`src/rtl/riscv_run_ctrl.sv`:
```
// riscv_run_ctrl: run sequencer for the riscv32i test harness.
// Watches rising edges of the GPIO control word, gates the core through
// RUN and DRAIN, counts RUN cycles and classifies how the run ended.
// Optional feature: define RUN_CTRL_WATCHDOG_EN to enable the RUN-cycle
// watchdog that ends a hung run with status TIMEOUT.
//
//   state | meaning
//   ------+---------------------------------------------------------
//   IDLE  | core gated off, waiting for a start edge
//   RUN   | core enabled, cycle counter running, end-of-run detection
//   DRAIN | core still enabled for DRAIN_CYCLES, counter frozen
//   DONE  | core gated off, stop_sim_o high, results held
module riscv_run_ctrl #(
  parameter int unsigned          NUM_HARTS      = 1,
  parameter logic [NUM_HARTS-1:0] HART_MASK      = {NUM_HARTS{1'b1}},
  parameter int unsigned          CNT_W          = 32,
  parameter int unsigned          DRAIN_CYCLES   = 30,
  parameter int unsigned          TIMEOUT_CYCLES = 100000,
  parameter int unsigned          RST_PULSE      = 4
) (
  input  logic                 clk,
  input  logic                 rst_n,
  input  logic [31:0]          ctrl_i,
  input  logic [31:0]          success_code_i,
  input  logic [NUM_HARTS-1:0] finished_i,
  input  logic [NUM_HARTS-1:0] fail_i,
  output logic                 core_en_o,
  output logic                 core_rst_n_o,
  output logic                 stop_sim_o,
  output logic                 done_o,
  output logic [2:0]           status_o,
  output logic [1:0]           state_o,
  output logic [CNT_W-1:0]     cycle_count_o,
  output logic [31:0]          result_code_o
);

  localparam int unsigned       DW         = $clog2(DRAIN_CYCLES + 1);
  localparam int unsigned       RW         = $clog2(RST_PULSE + 1);
  localparam logic [DW-1:0]     DRAIN_LAST = DW'(DRAIN_CYCLES - 1);
  localparam logic [RW-1:0]     RST_LOAD   = RW'(RST_PULSE);
  localparam logic [CNT_W-1:0]  TMO_LAST   = CNT_W'(TIMEOUT_CYCLES - 1);
`ifdef RUN_CTRL_WATCHDOG_EN
  localparam bit                WDOG_EN    = 1'b1;
`else
  localparam bit                WDOG_EN    = 1'b0;
`endif

  localparam logic [2:0] ST_NONE  = 3'd0;
  localparam logic [2:0] ST_PASS  = 3'd1;
  localparam logic [2:0] ST_FAIL  = 3'd2;
  localparam logic [2:0] ST_TMO   = 3'd3;
  localparam logic [2:0] ST_ABORT = 3'd4;

  typedef enum logic [1:0] {
    S_IDLE  = 2'd0,
    S_RUN   = 2'd1,
    S_DRAIN = 2'd2,
    S_DONE  = 2'd3
  } state_e;

  state_e                 state_q, state_d;
  logic [31:0]            ctrl_q;
  logic [31:0]            ev;
  logic [CNT_W-1:0]       cycle_cnt_q, cycle_cnt_d;
  logic [DW-1:0]          drain_cnt_q, drain_cnt_d;
  logic [2:0]             status_q, status_d;
  logic [31:0]            result_q, result_d;
  logic [NUM_HARTS-1:0]   fin_seen_q, fin_seen_d;
  logic [RW-1:0]          rst_cnt_q, rst_cnt_d;
  logic                   done_q, done_d;
  logic                   fin_all;
  logic                   wdog_hit;
  logic                   unused_ev;

  assign ev        = ctrl_i & ~ctrl_q;
  assign unused_ev = ^{ev[31:4], ev[1]};
  // Pulse finishes count from earlier cycles as well as the current one.
  assign fin_all   = ((fin_seen_q | finished_i) & HART_MASK) == HART_MASK;
  assign wdog_hit  = WDOG_EN && (cycle_cnt_q == TMO_LAST);

  // State and datapath registers; the reset counter starts at 1 so the core
  // reset releases on the first edge after rst_n deasserts.
  always_ff @(posedge clk) begin
    if (!rst_n) begin
      state_q     <= S_IDLE;
      ctrl_q      <= '0;
      cycle_cnt_q <= '0;
      drain_cnt_q <= '0;
      status_q    <= ST_NONE;
      result_q    <= '0;
      fin_seen_q  <= '0;
      rst_cnt_q   <= RW'(1);
      done_q      <= 1'b0;
    end else begin
      state_q     <= state_d;
      ctrl_q      <= ctrl_i;
      cycle_cnt_q <= cycle_cnt_d;
      drain_cnt_q <= drain_cnt_d;
      status_q    <= status_d;
      result_q    <= result_d;
      fin_seen_q  <= fin_seen_d;
      rst_cnt_q   <= rst_cnt_d;
      done_q      <= done_d;
    end
  end

  // Next-state and datapath update, soft reset first then per-state events.
  always_comb begin
    state_d     = state_q;
    cycle_cnt_d = cycle_cnt_q;
    drain_cnt_d = drain_cnt_q;
    status_d    = status_q;
    result_d    = result_q;
    fin_seen_d  = fin_seen_q;
    rst_cnt_d   = (rst_cnt_q != '0) ? rst_cnt_q - 1'b1 : rst_cnt_q;

    if (ev[2]) begin
      state_d     = S_IDLE;
      cycle_cnt_d = '0;
      drain_cnt_d = '0;
      status_d    = ST_NONE;
      result_d    = '0;
      fin_seen_d  = '0;
      rst_cnt_d   = RST_LOAD;
    end else begin
      unique case (state_q)
        S_IDLE, S_DONE: begin
          if (ev[0]) begin
            state_d     = S_RUN;
            cycle_cnt_d = '0;
            fin_seen_d  = '0;
            status_d    = ST_NONE;
            result_d    = '0;
          end
        end
        S_RUN: begin
          fin_seen_d = fin_seen_q | finished_i;
          // Counter freezes on the exit edge so it reports the detection cycle.
          if (ev[3]) begin
            state_d  = S_DONE;
            status_d = ST_ABORT;
          end else if (|fail_i) begin
            state_d     = S_DRAIN;
            status_d    = ST_FAIL;
            drain_cnt_d = DRAIN_LAST;
          end else if (fin_all) begin
            state_d     = S_DRAIN;
            status_d    = ST_PASS;
            result_d    = success_code_i;
            drain_cnt_d = DRAIN_LAST;
          end else if (wdog_hit) begin
            state_d     = S_DRAIN;
            status_d    = ST_TMO;
            drain_cnt_d = DRAIN_LAST;
          end else if (cycle_cnt_q != '1) begin
            cycle_cnt_d = cycle_cnt_q + 1'b1;
          end
        end
        S_DRAIN: begin
          if (ev[3]) begin
            state_d = S_DONE;
          end else begin
            if ((|fail_i) && (status_q == ST_PASS)) begin
              status_d = ST_FAIL;
              result_d = '0;
            end
            if (drain_cnt_q == '0) begin
              state_d = S_DONE;
            end else begin
              drain_cnt_d = drain_cnt_q - 1'b1;
            end
          end
        end
      endcase
    end

    done_d = (state_d == S_DONE) && (state_q != S_DONE);
  end

  assign core_en_o     = (state_q == S_RUN) || (state_q == S_DRAIN);
  assign core_rst_n_o  = (rst_cnt_q == '0);
  assign stop_sim_o    = (state_q == S_DONE);
  assign done_o        = done_q;
  assign status_o      = status_q;
  assign state_o       = state_q;
  assign cycle_count_o = cycle_cnt_q;
  assign result_code_o = result_q;

endmodule

```
`config.mk`:
```
export PLATFORM = ihp-sg13g2
export DESIGN_NAME = riscv_run_ctrl
export DESIGN_NICKNAME = d
export VERILOG_FILES = /design/src/rtl/riscv_run_ctrl.sv
export SDC_FILE = /design/constraint.sdc
export NUM_CORES = 1
export LEC_CHECK = 0
export BUFFER_PORTS_ARGS = -buffer_cell sg13g2_buf_2
export CORE_UTILIZATION = 50
export DETAILED_ROUTE_END_ITERATION = 12
export PLACE_DENSITY = 0.78
export SLEW_MARGIN = 30
export SYNTH_ARGS = -nofsm -noshare
export SYNTH_HDL_FRONTEND = slang
export SYNTH_SLANG_ARGS = --single-unit
```
`constraint.sdc`:
```
create_clock -name clk -period 3.1 [get_ports clk]
set_input_delay 0.31 -clock clk [delete_from_list [all_inputs] [get_ports clk]]
set_output_delay 0.31 -clock clk [all_outputs]
set_load 0.05 [all_outputs]
```
==> impl_summary.txt, run 1 <==
----------------------------------------------------
[Logic synthesis]
  Top cells by count, synth ... 82 x sg13g2_dfrbpq_1, 67 x sg13g2_a21oi_1, 50 x sg13g2_nand3_1
  Top cell type by total area after synthesis ... sg13g2_dfrbpq_1
  Number of instances in the synthesized netlist ... 503
  Most used DFF post-synth ... sg13g2_dfrbpq_1
  Count of state elements after synthesis ... 82
  Netlist Area Pre-Place ... 8140 um2
  Combinational family with the most area after synthesis ... simple AND/OR/NAND/NOR gates
  Simple logic cell fraction of the synthesized area ... 0.255
  Portion of synthesized cell area occupied by the leading cell type ... 0.494
  Part of the Yosys area used for sequential elements ... 0.494
  Post-synthesis area per instance ... 16.2 um2
  Fraction of the mapped netlist area in compound gates ... 0.159
  Count of synthesis-stage warnings from yosys ... 1
  Top cells by area in the synthesized netlist ... sg13g2_dfrbpq_1 49%, sg13g2_a21oi_1 7.5%, sg13g2_nand3_1 5.6%
  Post-synth cell types ... 37
  Most instantiated library cell after synthesis ... sg13g2_dfrbpq_1
  Parity-gate share of the synthesized area counting xor and xnor cells ... 0.00535
  Mux cell area share after synthesis ... 0.00223

[Clock tree]
  Post_cts resized ... 0
  Hold_buf cts ... 0
  H-tree lvl count ... 4
  Clock tree sinks ... 82
  Insertion delay of the later-clocked pin in the worst-skew pair ... 340 ps
  Clock slew at the register clock pins of the worst setup and hold paths ... 40 ps
  Buffer type at the clock tree root ... sg13g2_buf_4
  Post-CTS Repair Setup Buffers ... 0
  CTS tree ... built
  Clock tree buffer depth ... 2
  Clock buffers created by TritonCTS ... 17

[Layout]
  Final cell count without fillers ... 720
  Total non-filler cell area in the finished layout ... 9890 um2
  Count of inserted antenna diode cells ... 0
  Layout-stage area growth over the synthesis result ... 21.5%
  Fraction of layout instances using a drive strength above 1 ... 0.204
  Total number of nets in the final design ... 776

[Timing]
  Post-route clock period utilization ... 0.669
  Unrepaired setup endpoints after global routing ... false
  Final count of pins violating max slew ... 0
  Final-layout setup total negative slack ... 0 ps
  Transition time at the pin with the least slew margin ... 416 ps
  Max-fanout violation count ... 1
  Final number of hold-violating endpoints ... 0
  Minimum clock period after layout ... 2080 ps
  Tightest hold margin ... 128 ps
  Layout Skew ... 3.07 ps
  Slew Limit Headroom ... 0.834
  Fmax achieved ... 482 MHz
  Number of failing setup endpoints in the final timing report ... 0

[Drt]
  Remaining number of nets flagged by the antenna check after routing ... 0
  Post-route DRC violation count ... 0
  Metal3 Wirelength ... 7720 um
  DRT Pass-1 Iters ... 4
  Routed length per placed instance ... 23.6 um
  Total wire length ... 17000 um
  Routed via count divided by cell count ... 5.73
  Metal2 wire length ... 8720 um
  Iter 0 DRT Violations ... 381
  WL Metal4 ... 560 um
  Vias ... 4126

[Placed design]
  Estimated wirelength of the detail-placed design ... 13500 um
  IO Port Bufs ... 111
  Routability cong. ... 0.517
  Area after detailed placement ... 9420 um2
  Placed cell count ... 689

[Status]
  Violated checks ... max-fanout violations
  Status ... finished with violations

[Worst setup path]
  Data arrival, critical path ... 2280 ps
  Startpoint type of the worst setup path ... register
  Required @ worst endpoint ... 3310 ps
  Type of the worst setup path ... register to register
  Maximum fanout encountered on the critical timing path ... 8
  Crit. End Element ... register
  Register-to-Register Path Depth ... 11

[Pwr]
  Power density cells ... 240 nW/um2
  Leakage dissipation ... 0.416 uW
  Maximum vdd drop ... 3.08 mV

[Floorplanning]
  I/O pin count ... 141
  DIE AREA ... 26400 um2
  Starting density of the core ... 0.513
  Core footprint ... 15900 um2
  Number of core rows ... 33
  N_taps ... 0
  Y dimension of the die ... 163 um
  Overall die width ... 163 um

[Worst hold path]
  Hold Path Depth ... 2
  Path class of the lowest-slack min-delay path ... primary input to register

[Global routing]
  Gr ovfl total ... 0
  Maximum number of pins on one net before global-route repair ... 17
  Global-route wire length before repair ... 27100 um
  Via count of the first global-routing pass ... 4166
  GRT Util Overall ... 0.0895
  Initial antenna violation count ... 0

[Job]
  Count of max-cap constraint violations ... 0

----------------------------------------------------
-- kinds of logic after synthesis --
| logic type | after synthesis |
|---|---|
| simple gates | 222 |
| compound gates | 133 |
| flops | 82 |
| buf+inv | 61 |
| xor+xnor | 3 |
| mux | 1 |
| other cells | 1 |
-- routing by layer --
layer | up-vias | global-route usage | share of wire
Metal1 | 2170 | - | -
Metal3 | 90 | 0.137 | 0.45
Metal5 | - | 0 | 0.0013
Metal4 | 2 | 0 | 0.033
Metal2 | 1864 | 0.231 | 0.51
-- flip-flops by register name, indices dropped and copies added (netlist names) --
| name | count |
|---|---|
| drain_cnt_q | 5 |
| state_o | 2 |
| result_code_o | 32 |
| cycle_count_o | 32 |
| fin_seen_q | 1 |
| ctrl_q | 3 |
| status_o | 3 |
| done_o | 1 |
| rst_cnt_q | 3 |
-- worst max-delay path, cell delays in order, from the launching register on --
cell and delay, ps:
sg13g2_dfrbpq_1 180, sg13g2_buf_1 150, sg13g2_buf_1 190, sg13g2_nand2b_2 170, sg13g2_and2_1 160, sg13g2_inv_1 90, sg13g2_nor2_2 90, sg13g2_nand2b_2 140
sg13g2_o21ai_1 240, sg13g2_buf_1 210, sg13g2_or4_2 250, sg13g2_a21oi_1 80
-- per-stage QoR --
stage	worst slack [ps]	utilization	power (uW)
floorplan	1410	-	1640
global placement	988	0.594	1680
finish	1020	0.623	2370
global route	865	0.623	2460
CTS	1040	0.623	2380
detailed placement	975	0.594	1690
-- cells in the final DEF, fill, tap and decap left out, types with 2 or more instances in the layout --
master,count
sg13g2_a21o_1,5
sg13g2_a21oi_1,67
sg13g2_a21oi_2,9
sg13g2_a221oi_1,2
sg13g2_a22oi_1,6
sg13g2_and2_1,18
sg13g2_and3_1,7
sg13g2_and4_1,6
sg13g2_and4_2,3
sg13g2_buf_1,40
sg13g2_buf_2,111
sg13g2_buf_8,16
sg13g2_dfrbpq_1,82
sg13g2_inv_1,29
sg13g2_nand2_1,46
sg13g2_nand2b_1,8
sg13g2_nand2b_2,2
sg13g2_nand3_1,50
sg13g2_nand3b_1,6
sg13g2_nand4_1,14
sg13g2_nor2_1,27
sg13g2_nor2_2,2
sg13g2_nor2b_1,4
sg13g2_nor3_1,14
sg13g2_nor4_1,6
sg13g2_o21ai_1,44
sg13g2_or3_1,5
sg13g2_tiehi,82
sg13g2_xnor2_1,2
-- power by group --
group	internal [uW]	switching, uW
clock	403	288
sequential	1460	9.54
combinational	64.3	149
total	1920	447
-- layout make-up --
class / count / area [um2]
fill: 850 / 5970
sequential: 82 / 4020
multi-input combinational: 359 / 3430
timing repair buffer: 151 / 1300
tie: 82 / 595
clock buffer: 17 / 392
inverter: 15 / 81.6
clock inverter: 14 / 76.2
-- final timing paths --
check / from / endpoint / slack, ps
worst max register to register: state_o[1] / cycle_count_o[27] / 1020
worst max-delay path: state_o[1] / cycle_count_o[27] / 1020
worst min register to register: result_code_o[11] / result_code_o[11] / 300
worst min-delay path: ctrl_i[2] / ctrl_q[2] / 130
No activity file was read; power rests on OpenSTA's default activity.
==> run 2: changes to the inputs <==
Settings changed: CORE_UTILIZATION 50 to 48.
Clock period 3.1 ns to 1.9 ns, I/O delays scaled along.
==> impl_summary.txt, run 2 (synthesis results as in run 1) <==
----------------------------------------------------
[Worst setup path]
  Startpoint type of the worst setup path ... register
  Required @ worst endpoint ... 2110 ps (-1200 ps)
  Type of the worst setup path ... register to register
  Worst R2R Start ... cycle_count_o[20]
  CP Buf/Inv Count ... 1 (-3)
  Crit. Startpoint ... cycle_count_o[20]
  Crit-path cells ... and2_1 > and4_1 > nand4_1 > o21ai_1 > buf_2 > o21ai_1 > a21oi_1
  Maximum fanout encountered on the critical timing path ... 7 (-1)
  Critical path's largest stage delay ... 320 ps (+70 ps)
  Cell family contributing the most delay on the critical path ... simple AND/OR/NAND/NOR gates
  Slowest stage cell on the critical path ... sg13g2_o21ai_1
  Data arrival, critical path ... 1870 ps (-410 ps)
  Top cell by count, worst path ... sg13g2_o21ai_1
  Crit. End Element ... register

[Clock tree]
  Insertion delay of the later-clocked pin in the worst-skew pair ... 330 ps (about the same)
  Clock tree buffer depth ... 2 (unchanged)
  Buffer type at the clock tree root ... sg13g2_buf_4
  Post_cts resized ... 0 (unchanged)
  Clock slew at the register clock pins of the worst setup and hold paths ... 40 ps (about the same)
  Clock tree sinks ... 82 (unchanged)
  H-tree lvl count ... 4 (unchanged)
  Clock buffers created by TritonCTS ... 17 (unchanged)
  CTS tree ... built

[Floorplanning]
  Starting density of the core ... 0.489 (-0.0243)
  DIE AREA ... 27300 um2 (+3.3%)
  I/O pin count ... 141 (unchanged)
  Core footprint ... 16700 um2 (+5.0%)
  Overall die width ... 165 um (+1.6%)
  Y dimension of the die ... 165 um (+1.6%)
  Number of core rows ... 34 (+3.0%)
  N_taps ... 0 (unchanged)

[Pwr]
  Leakage dissipation ... 0.462 uW (+11%)
  Power density cells ... 387 nW/um2 (+62%)
  Maximum vdd drop ... 13.9 mV (+350%)

[Worst hold path]
  Launch point of the worst hold path ... success_code_i[6]
  Path class of the lowest-slack min-delay path ... primary input to register

[Global routing]
  Gr ovfl total ... 0 (unchanged)
  Global-route wire length before repair ... 26600 um (-1.7%)
  Via count of the first global-routing pass ... 4227 (+1.5%)
  Maximum number of pins on one net before global-route repair ... 17 (unchanged)
  Initial antenna violation count ... 0 (unchanged)
  GRT Util Overall ... 0.0850 (-0.00453)

[Layout]
  Final core utilization ... 0.601 (-0.0225)
  Layout-stage area growth over the synthesis result ... 23.0%
  Filler cell count ... 896 (+5.4%)
  Fraction of layout instances using a drive strength above 1 ... 0.204 (-0.000615)
  Total non-filler cell area in the finished layout ... 10000 um2 (+1.2%)
  Most common library cell in the layout ignoring fill and taps ... sg13g2_buf_2
  Leading cell types in the layout, fill and taps excluded ... 113 x sg13g2_buf_2, 82 x sg13g2_dfrbpq_1, 82 x sg13g2_tiehi
  Total number of nets in the final design ... 788 (+1.5%)
  Count of inserted antenna diode cells ... 0 (unchanged)

[Timing]
  Transition time at the pin with the least slew margin ... 340 ps (-75.9 ps)
  Post-route clock period utilization ... 0.879 (+0.209)
  Fmax achieved ... 599 MHz (+24%)
  Unrepaired setup endpoints after global routing ... false
  Minimum clock period after layout ... 1670 ps (-406 ps)
  Slew Limit Headroom ... 0.864 (+0.0303)
  Layout Skew ... 3.36 ps (+0.284 ps)
  Final-layout setup total negative slack ... 0 ps (unchanged)
  Tightest hold margin ... 36.9 ps (-91.4 ps)
  Number of failing setup endpoints in the final timing report ... 0 (unchanged)
  Max-fanout violation count ... 1 (unchanged)
  Final number of hold-violating endpoints ... 0 (unchanged)
  Final count of pins violating max slew ... 0 (unchanged)

[Placed design]
  IO Port Bufs ... 111 (unchanged)
  Estimated wirelength of the detail-placed design ... 13500 um (-0.19%)
  Routability cong. ... 0.493 (-4.6%)
  Area after detailed placement ... 9490 um2 (+0.73%)

[Drt]
  Routed via count divided by cell count ... 5.80 (+1.1%)
  Remaining number of nets flagged by the antenna check after routing ... 0 (unchanged)
  Iter 0 DRT Violations ... 274 (-28%)
  DRT Pass-1 Iters ... 5 (+1)
  Total wire length ... 17100 um (+0.34%)
  Vias ... 4243 (+2.8%)
  Post-route DRC violation count ... 0 (unchanged)
  Routed length per placed instance ... 23.3 um (-1.3%)

[Job]
  Count of max-cap constraint violations ... 0 (unchanged)

[Status]
  Violated checks ... max-fanout violations
  Status ... finished with violations

----------------------------------------------------
run 2: layer usage:
metal	wire length [um]	up-vias	track usage
Metal5	0	-	0
Metal4	544	0	0
Metal3	7780	121	0.135
Metal2	8760	1921	0.213
Metal1	-	2201	-
run 2: final timing paths:
check	to	slack [ps]	cells past startpoint
worst min register to register	result_code_o[12]	290	2
worst min-delay path	result_code_o[6]	40	3
worst max register to register	cycle_count_o[11]	230	7
worst max-delay path	cycle_count_o[11]	230	7
run 2: what timing repair did:
item / 4_1_cts / 5_1_grt
setup buffers: 0 / 0
hold buffers: 0 / 3
hold endpoints to repair: 0 / 3
run 2: layout make-up:
class | count | area (um2) | share of cell area
sequential | 82 | 4020 | 0.401
multi-input combinational | 359 | 3430 | 0.343
timing repair buffer | 163 | 1420 | 0.141
tie | 82 | 595 | 0.0595
clock buffer | 17 | 392 | 0.0392
inverter | 15 | 81.6 | 0.00816
clock inverter | 14 | 76.2 | 0.00761
run 2: worst min-delay path, cell delays in order:
cell	delay [ps]
sg13g2_buf_2	60
sg13g2_nand3_1	30
sg13g2_a21oi_1	50
run 2: through the flow:
stage                     setup WS [ps]  instances  power, uW
after floorplan                     215        584       2680
after global placement              302        698       2750
after detailed placement            264        698       2760
after CTS                           253        729       3900
after global routing                116        732       4020
final                               231        732       3880
run 2: power breakdown:
group | internal [uW] | switching (uW)
combinational | 111 | 244
sequential | 2370 | 16.7
clock | 656 | 475
total | 3140 | 735
==> run 3: changes to the inputs <==
Settings changed: CORE_UTILIZATION 48 to 50.
Clock period 1.9 ns to 2.1 ns, I/O delays scaled along.
==> impl_summary.txt, run 3 (synthesis results as in run 1) <==
----------------------------------------------------
[Status]
  Status ... finished with violations
  Violated checks ... max-fanout violations

[Clock tree]
  Clock buffers created by TritonCTS ... 17 (unchanged)
  Clock slew at the register clock pins of the worst setup and hold paths ... 40 ps (about the same)
  Buffer type at the clock tree root ... sg13g2_buf_4
  Hold_buf cts ... 0 (unchanged)
  Clock tree buffer depth ... 2 (unchanged)
  Post_cts resized ... 0 (unchanged)
  Clock tree sinks ... 82 (unchanged)
  CTS tree ... built
  Insertion delay of the later-clocked pin in the worst-skew pair ... 330 ps (about the same)
  Post-CTS Repair Setup Buffers ... 0 (unchanged)
  H-tree lvl count ... 4 (unchanged)

[Worst hold path]
  Hold Path Depth ... 2 (-1)
  Path class of the lowest-slack min-delay path ... primary input to register

[Worst setup path]
  Crit. End Element ... register
  Maximum fanout encountered on the critical timing path ... 8 (+1)
  CP Buf/Inv Count ... 2 (+1)
  Startpoint type of the worst setup path ... register
  Register-to-Register Path Depth ... 8 (+1)
  Crit-path cells ... and4_1 > and4_1 > nand4_1 > o21ai_1 > buf_1 > buf_1 > o21ai_1 > a21oi_1
  Required @ worst endpoint ... 2310 ps (+200 ps)
  Slowest stage cell on the critical path ... sg13g2_and4_1
  Data arrival, critical path ... 2060 ps (+190 ps)
  Critical path's largest stage delay ... 280 ps (-40 ps)
  Critical path depth ... 8 (+1)
  Type of the worst setup path ... register to register
  Cell family contributing the most delay on the critical path ... simple AND/OR/NAND/NOR gates

[Layout]
  Leading cell types in the layout, fill and taps excluded ... 113 x sg13g2_buf_2, 82 x sg13g2_dfrbpq_1, 82 x sg13g2_tiehi
  Layout-stage area growth over the synthesis result ... 21.8%
  Most common library cell in the layout ignoring fill and taps ... sg13g2_buf_2
  Fraction of layout instances using a drive strength above 1 ... 0.208 (+0.00449)
  Total non-filler cell area in the finished layout ... 9910 um2 (-1.0%)
  Final cell count without fillers ... 721 (-1.5%)
  Filler cell count ... 870 (-2.9%)
  Count of inserted antenna diode cells ... 0 (unchanged)
  Total number of nets in the final design ... 777 (-1.4%)

[Drt]
  Routed via count divided by cell count ... 5.80 (+0.14%)
  Metal2 wire length ... 8360 um (-4.6%)
  Remaining number of nets flagged by the antenna check after routing ... 0 (unchanged)
  Iter 0 DRT Violations ... 285 (+4.0%)
  WL Metal4 ... 575 um (+5.7%)
  Metal3 Wirelength ... 7890 um (+1.5%)
  DRT Pass-1 Iters ... 4 (-1)
  Vias ... 4185 (-1.4%)
  Total wire length ... 16800 um (-1.5%)
  Post-route DRC violation count ... 0 (unchanged)
  Routed length per placed instance ... 23.3 um (about the same)

[Floorplanning]
  Overall die width ... 163 um (-1.6%)
  N_taps ... 0 (unchanged)
  Y dimension of the die ... 163 um (-1.6%)
  Core footprint ... 15900 um2 (-4.7%)
  DIE AREA ... 26400 um2 (-3.2%)
  Starting density of the core ... 0.513 (+0.0243)
  I/O pin count ... 141 (unchanged)
  Number of core rows ... 33 (-2.9%)

[Placed design]
  Estimated wirelength of the detail-placed design ... 13300 um (-1.2%)
  Area after detailed placement ... 9440 um2 (-0.54%)
  Setup slack after placement ... 278 ps (+14.0 ps)
  Routability cong. ... 0.509 (+3.2%)
  Placed cell count ... 690 (-1.1%)
  IO Port Bufs ... 111 (unchanged)

[Timing]
  Max-fanout violation count ... 1 (unchanged)
  Transition time at the pin with the least slew margin ... 366 ps (+25.7 ps)
  Slew Limit Headroom ... 0.854 (-0.0103)
  Final-layout setup total negative slack ... 0 ps (unchanged)
  Smallest setup slack after layout ... 242 ps (+11.6 ps)
  Fmax achieved ... 538 MHz (-10%)
  Post-route clock period utilization ... 0.885 (+0.00605)
  Unrepaired setup endpoints after global routing ... false
  Layout Skew ... 4.13 ps (+0.771 ps)
  Final count of pins violating max slew ... 0 (unchanged)
  Tightest hold margin ... 37.8 ps (+0.934 ps)
  Minimum clock period after layout ... 1860 ps (+188 ps)
  Final number of hold-violating endpoints ... 0 (unchanged)
  Number of failing setup endpoints in the final timing report ... 0 (unchanged)

[Job]
  Count of max-cap constraint violations ... 0 (unchanged)

[Global routing]
  Global-route wire length before repair ... 27000 um (+1.4%)
  GRT Util Overall ... 0.0886 (+0.00359)
  Maximum number of pins on one net before global-route repair ... 17 (unchanged)
  Gr ovfl total ... 0 (unchanged)
  Initial antenna violation count ... 0 (unchanged)
  Via count of the first global-routing pass ... 4212 (-0.35%)

[Pwr]
  Leakage dissipation ... 0.410 uW (-11%)
  Maximum vdd drop ... 4.52 mV (-67%)
  Power density cells ... 353 nW/um2 (-8.9%)

----------------------------------------------------
## run 3: cell types whose count changed in the layout (fill, tap and decap cells not counted)
| cell | previous run | this run |
|---|---|---|
| sg13g2_buf_4 | 1 | 2 |
| sg13g2_buf_1 | 47 | 38 |
| sg13g2_dlygate4sd3_1 | 3 | 0 |
## run 3: power breakdown
group / switching [uW] / internal, uW / total (uW)
logic: 216 / 96.8 / 313
registers: 15.4 / 2150 / 2160
clock network: 427 / 594 / 1020
## run 3: path summary, 6_finish.rpt
path	slack, ps	start	to
setup / recovery	240	cycle_count_o[15]	cycle_count_o[8]
hold / removal	40	ctrl_i[2]	ctrl_q[2]
setup reg to reg	240	cycle_count_o[15]	cycle_count_o[8]
hold reg to reg	290	result_code_o[7]	result_code_o[7]
## run 3: cell type report
type	count	area (um2)	area share
clock buffer	17	392	0.0395
clock inverter	14	76.2	0.00769
inverter	15	81.6	0.00824
multi-input combinational	359	3430	0.346
sequential	82	4020	0.405
tie	82	595	0.0601
timing repair buffer	152	1320	0.133
## run 3: metrics by stage
step / utilization / total power, uW
after CTS: 0.625 / 3520
after global placement: 0.595 / 2490
final: 0.625 / 3500
after detailed placement: 0.595 / 2490
after global routing: 0.625 / 3630
after floorplan: - / 2420
## run 3: worst register-to-register path, stage delays in order, from the launching register on
cell	delay [ps]
sg13g2_dfrbpq_1	220
sg13g2_and4_1	250
sg13g2_and4_1	280
sg13g2_nand4_1	260
sg13g2_o21ai_1	170
sg13g2_buf_1	140
sg13g2_buf_1	210
sg13g2_o21ai_1	130
sg13g2_a21oi_1	70
## run 3: routing by layer
layer,GRT usage,part of all wire
Metal2,0.223,0.50
Metal3,0.139,0.47
Metal4,0.00139,0.034
Metal5,0,0
